==> src/rtl/seg7_pkg.sv <==
// seg7_pkg: digit-byte field layout, idle pin values and the hex-to-segment table
package seg7_pkg;
  localparam int HEX_LSB   = 0;
  localparam int DP_BIT    = 4;
  localparam int BLANK_BIT = 5;
  localparam logic [7:0] SEG_OFF  = 8'hFF;
  localparam logic [3:0] SEL_NONE = 4'hF;
  function automatic logic [6:0] hex_to_seg(input logic [3:0] h);
    case (h)
      4'h0: hex_to_seg = 7'h3F;
      4'h1: hex_to_seg = 7'h06;
      4'h2: hex_to_seg = 7'h5B;
      4'h3: hex_to_seg = 7'h4F;
      4'h4: hex_to_seg = 7'h66;
      4'h5: hex_to_seg = 7'h6D;
      4'h6: hex_to_seg = 7'h7D;
      4'h7: hex_to_seg = 7'h07;
      4'h8: hex_to_seg = 7'h7F;
      4'h9: hex_to_seg = 7'h6F;
      4'hA: hex_to_seg = 7'h77;
      4'hB: hex_to_seg = 7'h7C;
      4'hC: hex_to_seg = 7'h39;
      4'hD: hex_to_seg = 7'h5E;
      4'hE: hex_to_seg = 7'h79;
      default: hex_to_seg = 7'h71;
    endcase
  endfunction
endpackage

==> src/rtl/seg7_hex_decode.sv <==
// seg7_hex_decode: one digit field to active-low segment pins, honouring blank, dp and PWM phase
module seg7_hex_decode
  import seg7_pkg::*;
(
  input  logic [5:0] i_byte,
  input  logic       i_lit,
  output logic [7:0] o_seg
);
  assign o_seg = (i_byte[BLANK_BIT] || !i_lit) ? SEG_OFF
               : {~i_byte[DP_BIT], ~hex_to_seg(i_byte[HEX_LSB +: 4])};
endmodule

==> src/rtl/seg7_scan_mux.sv <==
// seg7_scan_mux: 4-digit common-anode scanner with frame snapshot, dead-time blanking and PWM dimming
module seg7_scan_mux
  import seg7_pkg::*;
#(
  parameter int PRESCALE    = 25000,
  parameter int DEAD_CYCLES = 16
) (
  input  logic       CLK,
  input  logic       RESET_N,
  input  logic [7:0] IN_A,
  input  logic [7:0] IN_B,
  input  logic [7:0] IN_C,
  input  logic [7:0] IN_D,
  input  logic [3:0] BRIGHT,
  output logic [3:0] SEG_SELECT,
  output logic [7:0] DEC_OUT,
  output logic       FRAME_TICK
);
  localparam int CW = $clog2(PRESCALE);
  logic [CW-1:0]     r_slot;
  logic [1:0]        r_idx;
  logic [3:0]        r_pwm;
  logic [3:0][5:0]   r_sh;
  logic [3:0]        r_bright_sh;
  logic              r_load_pend;
  logic              w_slot_end;
  logic              w_snap;
  logic              w_dead;
  logic              w_lit;
  logic [7:0]        w_dec;
  logic              w_unused;
  assign w_unused   = &{1'b0, IN_A[7:6], IN_B[7:6], IN_C[7:6], IN_D[7:6]};
  assign w_slot_end = r_slot == CW'(PRESCALE - 1);
  assign w_snap     = (w_slot_end && r_idx == 2'd3) || r_load_pend;
  assign w_dead     = int'(r_slot) < DEAD_CYCLES;
  assign w_lit      = (r_pwm < r_bright_sh) || (r_bright_sh == 4'hF);
  seg7_hex_decode u_dec (
    .i_byte (r_sh[r_idx]),
    .i_lit  (w_lit),
    .o_seg  (w_dec)
  );
  // Counters hold on the post-reset load edge so the first frame is a full 4*PRESCALE long
  always_ff @(posedge CLK or negedge RESET_N) begin
    if (!RESET_N) begin
      r_slot      <= '0;
      r_idx       <= '0;
      r_pwm       <= '0;
      r_sh        <= '0;
      r_bright_sh <= '0;
      r_load_pend <= 1'b1;
      SEG_SELECT  <= SEL_NONE;
      DEC_OUT     <= SEG_OFF;
      FRAME_TICK  <= 1'b0;
    end else begin
      r_pwm      <= r_pwm + 4'd1;
      FRAME_TICK <= w_snap;
      if (w_snap) begin
        r_sh        <= {IN_D[5:0], IN_C[5:0], IN_B[5:0], IN_A[5:0]};
        r_bright_sh <= BRIGHT;
        r_load_pend <= 1'b0;
      end
      if (!r_load_pend) begin
        r_slot <= w_slot_end ? '0 : r_slot + CW'(1);
        r_idx  <= w_slot_end ? r_idx + 2'd1 : r_idx;
      end
      SEG_SELECT <= w_dead ? SEL_NONE : ~(4'b0001 << r_idx);
      DEC_OUT    <= w_dead ? SEG_OFF : w_dec;
    end
  end
endmodule
==> config.mk <==
export PLATFORM = ihp-sg13g2
export DESIGN_NAME = seg7_scan_mux
export DESIGN_NICKNAME = d
export VERILOG_FILES = /design/src/rtl/seg7_pkg.sv /design/src/rtl/seg7_hex_decode.sv /design/src/rtl/seg7_scan_mux.sv
export SDC_FILE = /design/constraint.sdc
export NUM_CORES = 1
export LEC_CHECK = 0
export BUFFER_PORTS_ARGS = -buffer_cell sg13g2_buf_2
export CORE_MARGIN = 22
export CORE_UTILIZATION = 35
export DETAILED_ROUTE_END_ITERATION = 10
export HOLD_SLACK_MARGIN = 0.06
export PLACE_DENSITY_LB_ADDON = 0.15
export SLEW_MARGIN = 20
export SYNTH_ARGS = -nofsm -noshare
export SYNTH_HDL_FRONTEND = slang
export SYNTH_HIERARCHICAL = 1
export SYNTH_SLANG_ARGS = --single-unit
==> constraint.sdc <==
create_clock -name CLK -period 2.6 [get_ports CLK]
set_input_delay 0.78 -clock CLK [delete_from_list [all_inputs] [get_ports CLK]]
set_output_delay 0.78 -clock CLK [all_outputs]
set_load 0.02 [all_outputs]
Word-level counts from Yosys, hierarchy flattened:

Memory sizes are Yosys's and may differ from the RTL's.
Cells that the tools add are included.

* equal/unequal tests: 3
* multiplexer cells: 6
* reduce and logical (&&, ||, !) cells: 6
* $lt $le $gt $ge: 3
* bitwise gates (word level): 4
* add/sub/neg operators: 3
* shift-type cells: 1

Operators with widths (number)
* 8-bit 2-to-1 mux: 2
* 15-bit by 1-bit adder with 15-bit output, second input constant: 1
* 15-bit == test, second input constant: 1
* 15-bit by 5-bit < comparator with 1-bit output, second input constant: 1
* 15-bit 2-to-1 mux: 1
* 6-bit binary-select mux with 2-bit select: 1
* 7-bit inverter: 1
* 6-bit 2-to-1 mux: 1
* 4-bit by 1-bit adder with 4-bit output, second input constant: 1
* 4-bit == test, second input constant: 1
* 4-bit < comparator: 1
* 4-bit 2-to-1 mux: 1
* 4-bit inverter: 1
* 1-bit by 2-bit << shifter with 4-bit output, first input constant: 1
* 1-bit logical OR: 3
* 2-bit by 3-bit < comparator with 1-bit output, second input constant: 1
* 2-bit by 1-bit adder with 2-bit output, second input constant: 1
* 2-bit == test, second input constant: 1
* 1-bit inverter: 2
* 2-bit AND reduction: 1
* 1-bit logical AND: 1
* 1-bit logical NOT: 1

* output and inout port bits: 13
* flip-flop bits (word level): 63
* logic and storage cells: 39
* memories kept: 1
* memory bits (read-only): 112
* input bits: 38

Memories
* (no name shown): words 16, width 7, rd ports 1, clocked after memory_dff 0, write ports 0, RTL line seg7_pkg.sv:9 `case (h)`

Logic depth before layout (Yosys ltp):

* word-level depth: 6
* mapped depth: 8
* depth with buffers taken out: 8

By module:

The synthesis kept the hierarchy.

By module, submodules not included
* seg7_scan_mux: cells an instance 218, area each 4987.8 um^2, instances 1, seq. area each 3086.3 um^2
* seg7_hex_decode: cells an instance 42, area each 468.1 um^2, instances 1, seq. area each 0.0 um^2

Worst setup path after synthesis:

Ideal clock, no wire load.

* kind: reg2reg
* from: register r_idx[1]
* to: register DEC_OUT[1]
* period minus slack after synthesis: 1333 ps
* cell stages (with the launch flop): 8
* setup time: 124 ps
* buffers on the path: 2
* data required time: 2476 ps
* data arrival time: 1209 ps
* setup slack: 1267 ps
* cell sequence: dfrbpq_1 > buf_1 > mux4_1 > buf_16 > mux2_1 > a21o_1 > a21o_1 > nor2_1

* longest elaborated chain between the ends: 6
* elaborated cells between the ends (all ways): 7
* those cells by class: 4 x mux; 1 x bitwise; 1 x reduce/logical; 1 x memory

Ends and longest elaborated chain
* start, declared: RTL line seg7_scan_mux.sv:21 `logic [1:0] r_idx;`
* start signal, assigned: RTL line seg7_scan_mux.sv:64 `r_idx <= w_slot_end ? r_idx + 2'd1 : r_idx;`
* 6-bit binary-select mux with 2-bit select *: RTL line seg7_scan_mux.sv:38 `.i_byte (r_sh[r_idx]),`
* 6-bit 2-to-1 mux (not written as such) *: RTL line seg7_scan_mux.sv:38
* memory read 16 x 7 bit
* 7-bit inverter: RTL line seg7_hex_decode.sv:10 `: {~i_byte[DP_BIT], ~hex_to_seg(i_byte[HEX_LSB +: 4])};`
* 8-bit 2-to-1 mux *: RTL line seg7_hex_decode.sv:9 `assign o_seg = (i_byte[BLANK_BIT] || !i_lit) ? SEG_OFF`
* via w_dec[1]: RTL line seg7_scan_mux.sv:30 `logic [7:0] w_dec;`
* 8-bit 2-to-1 mux *: RTL line seg7_scan_mux.sv:67 `DEC_OUT <= w_dead ? SEG_OFF : w_dec;`
* end signal, assigned: RTL line seg7_scan_mux.sv:67
* end, declared: RTL line seg7_scan_mux.sv:16 `output logic [7:0] DEC_OUT,`

The timed path passes the listed nets; every way through them passes the cells marked *. The select of a mux whose other input is x is not followed.
A chain may end at the register's enable or synchronous reset.

Worst setup path in the final report:

* from: register r_slot[9]
* to: register r_sh[7] (netlist bit)

* longest elaborated chain between the ends: 3

Ends and longest elaborated chain
* start, declared: RTL line seg7_scan_mux.sv:20 `logic [CW-1:0] r_slot;`
* start signal, assigned: RTL line seg7_scan_mux.sv:63 `r_slot <= w_slot_end ? '0 : r_slot + CW'(1);`
* 15-bit == test: RTL line seg7_scan_mux.sv:33 `assign w_slot_end = r_slot == CW'(PRESCALE - 1);`
* 1-bit logical AND: RTL line seg7_scan_mux.sv:34 `assign w_snap = (w_slot_end && r_idx == 2'd3) || r_load_pend;`
* 1-bit logical OR: RTL line seg7_scan_mux.sv:34
* end signal, assigned: RTL line seg7_scan_mux.sv:58 `r_sh <= {IN_D[5:0], IN_C[5:0], IN_B[5:0], IN_A[5:0]};`
* end, declared: RTL line seg7_scan_mux.sv:23 `logic [3:0][5:0] r_sh;`

No other way between the ends.

==> flow_summary_export.csv <==
group,metric,value,unit
drt,first_pass_iters,4,
timing,min_period,1.78,ns
clock_network,cts_tree,"built",
synth,syn_area,5460,µm²
critical_path,cp.arrival,1.99,ns
synth,ys_types,33,
critical_path,setup.worst_path.start_class,"register",
clock_network,clockBufferDepth,2,
floorplanning,rows,32,
drt,drt_iter0_markers,76,
pwr,seqPwrFrac,0.600,
min_path,min_path_type,"register to register",
timing,drv_fanout,1,
floorplanning,die_height,169,µm
synth,yosysWarnings,4,
place,placed_area,5860,µm²
timing,period_share,0.684,
final_layout,nFillCells,930,
critical_path,critical_path_class,"register to register",
pwr,switchingPower,484,µW
drt,drt-wirelength-per-cell,25.9,µm
global_route,grt_pass1_vias,2276,
drt,vias,2008,
floorplanning,core,15000,µm²
place,preCtsSetupSlack,0.807,ns
final_layout,drive_above_1_share,0.189,
pwr,switching_share,0.189,
clock_network,post-cts-setup-buffer-count,0,
timing,hold_viol,0,
drt,antenna_left,0,
global_route,grtUsageTotal,0.0460,
pwr,power,2.56,mW
global_route,grt_pass1_wl,14300,µm
place,dp_cells,315,
pwr,vdd.ir_drop.worst,3.95,mV
timing,fmaxAchievable,562,MHz
place,hpwl,6480,µm
timing,rsz0062_at_grt,"no",
floorplanning,initial_core_util,0.363,
final_layout,stdcell_count,333,
timing,fin_worst_skew,0.00306,ns
clock_network,post_cts_resized,0,
synth,avgSynthCellArea,21.0,µm²
outcome,violations,"max-fanout violations",
timing,whs,0.284,ns
pwr,comb_power_share,0.116,
clock_network,cts_root_buf,"buf_4",
clock_network,cts.sinks,63,
critical_path,worst_ep_required_time,2.82,ns
global_route,grt_max_degree,17,
drt,drc,0,
drt,routed_via_density,6.03,
outcome,status,"complete, but fails checks",
pwr,p_per_area,410,nW/µm²
clock_network,clk_pin_slew,0.03,ns
timing,slew_violations,0,
synth,syn_nets,298,
final_layout,num-nets-final,372,
critical_path,path_cells,"or4_1 > or4_1 > o21ai_1 > buf_1 > buf_1 > mux2_1",
drt,wl,8630,µm
timing,worstMarginPinSlew,0.401,ns
pwr,leakagePower,580,nW
job,cap_violations,0,
pwr,cellInternalPower,2.08,mW
clock_network,insertion_delay,0.33,ns
floorplanning,io_pins,51,
final_layout,final_area,6250,µm²
timing,setup_viol,0,
floorplanning,tap_cells,0,
synth,seq_area_frac_synth,0.566,
final_layout,area_delta_synth_final,14.6,%
critical_path,critPathCaptureType,"register",
place,io_buffers,42,
critical_path,cpPeakStageDelay,0.35,ns
final_layout,antennaDiodeCount,0,
timing,timing.final.ws_setup,0.822,ns
clock_network,htree_levels,4,
timing,fin_tns_setup,0,ns
floorplanning,die-area,28500,µm²
place,gp_congestion,0.515,
clock_network,cts_buffers,17,
critical_path,critical_path.slowest_cell,"o21ai_1",
synth,ys_ff_latch,63,
pwr,clockPowerShare,0.284,
synth,netlist_instances,260,
final_layout,final_util,0.416,
global_route,grt_overflow,0,
floorplanning,die_w,169,µm
clock_network,ctsHoldBuffers,0,
timing,max_slew_margin,0.840,
global_route,antenna_found_initial,0,
critical_path,critPathMaxFanout,7,
==> registers in the layout, indices dropped and copies added (netlist names) <==
signal       flops
DEC_OUT          8
FRAME_TICK       1
SEG_SELECT       4
r_bright_sh      4
r_idx            2
r_load_pend      1
r_pwm            4
r_sh            24
r_slot          15
==> per-layer routing <==
metal,wire [µm],track usage
Metal5,0,0
Metal3,4080,0.0779
Metal4,59,0
Metal2,4490,0.109
==> power groups by stage <==
stage	Sequential, mW	Clock [mW]	Combinational, mW
2_1_floorplan	1.53	0	0.215
6_report	1.54	0.728	0.297
5_1_grt	1.55	0.788	0.334
3_5_place_dp	1.55	0	0.301
4_1_cts	1.54	0.747	0.303
3_3_place_gp	1.55	0	0.301
==> cell usage in the layout (no fill, tap or decap), types with 4 or more instances in the layout <==
cell type	instances
xnor2_1	14
buf_2	42
buf_1	24
nand4_1	7
o21ai_1	9
nor4_1	7
mux2_1	31
mux4_1	6
nor2b_1	5
a21oi_1	8
nor3_1	7
nand2_1	11
inv_1	21
nor2_1	18
dfrbpq_1	63
buf_8	16
nand3_1	14
and2_1	4
or4_1	4
==> final cells by class <==
| type | instances | area (µm²) | share of cell area |
|---|---|---|---|
| clock inverter | 1 | 5.44 | 0.000870 |
| sequential | 63 | 3090 | 0.493 |
| tie | 1 | 7.26 | 0.00116 |
| clock buffer | 17 | 392 | 0.0627 |
| multi-input combinational | 165 | 2100 | 0.336 |
| timing repair buffer | 66 | 555 | 0.0888 |
| inverter | 20 | 109 | 0.0174 |
==> kinds of logic (layout without fill, tap and decap cells) <==
logic type             count (synthesis)  count (layout)  synth area share
flip-flops                            63              63             0.566
AND/OR/NAND/NOR                       89              89             0.154
buffers and inverters                 31             104            0.0482
XOR/XNOR                              17              17            0.0452
other                                  1               1           0.00133
multiplexers                          37              37             0.145
AO/OA/AOI/OAI                         22              22            0.0406
==> cell usage after synthesis <==
cell / instances / area share
a21o_1: 3 / 0.0070
xnor2_1: 14 / 0.037
or3_1: 2 / 0.0047
a221oi_1: 2 / 0.0053
nand4_1: 7 / 0.014
nor2_1: 18 / 0.024
dfrbpq_1: 63 / 0.57
o21ai_1: 9 / 0.015
buf_2: 3 / 0.0050
buf_4: 2 / 0.0053
and3_1: 1 / 0.0023
nor4_1: 7 / 0.014
or2_2: 1 / 0.0020
a21oi_1: 8 / 0.013
nand3_1: 14 / 0.023
nand2b_1: 2 / 0.0033
buf_8: 1 / 0.0043
buf_1: 4 / 0.0053
and2_1: 4 / 0.0067
nor2b_1: 5 / 0.0083
or2_1: 1 / 0.0017
nor3_1: 7 / 0.012
nand2_1: 11 / 0.015
mux4_1: 6 / 0.042
mux2_1: 31 / 0.10
nand3b_1: 1 / 0.0023
inv_1: 20 / 0.020
tiehi: 1 / 0.0013
xor2_1: 3 / 0.0080
or4_1: 4 / 0.011
and4_1: 1 / 0.0027
buf_16: 1 / 0.0083
nand2b_2: 3 / 0.0080
==> critical path, delay by kind of cell (launching register included) <==
family / cells / cell delay, ns
AO/OA/AOI/OAI: 1 / 0.35
buffers and inverters: 2 / 0.38
flip-flops: 1 / 0.22
multiplexers: 1 / 0.20
AND/OR/NAND/NOR: 2 / 0.51
==> final timing paths <==
kind / from / to / slack [ns] / cells after the start
setup / recovery: r_slot[9] / r_sh[7] / 0.82 / 6
hold / removal: r_idx[0] / SEG_SELECT[2] / 0.28 / 1
setup reg to reg: r_slot[9] / r_sh[7] / 0.82 / 6
hold reg to reg: r_idx[0] / SEG_SELECT[2] / 0.28 / 1
max in group asynchronous: RESET_N / DEC_OUT[7] / 1.36 / 3
min in group asynchronous: RESET_N / r_slot[4] / 0.69 / 1
No activity file was read; power rests on OpenSTA's default activity.
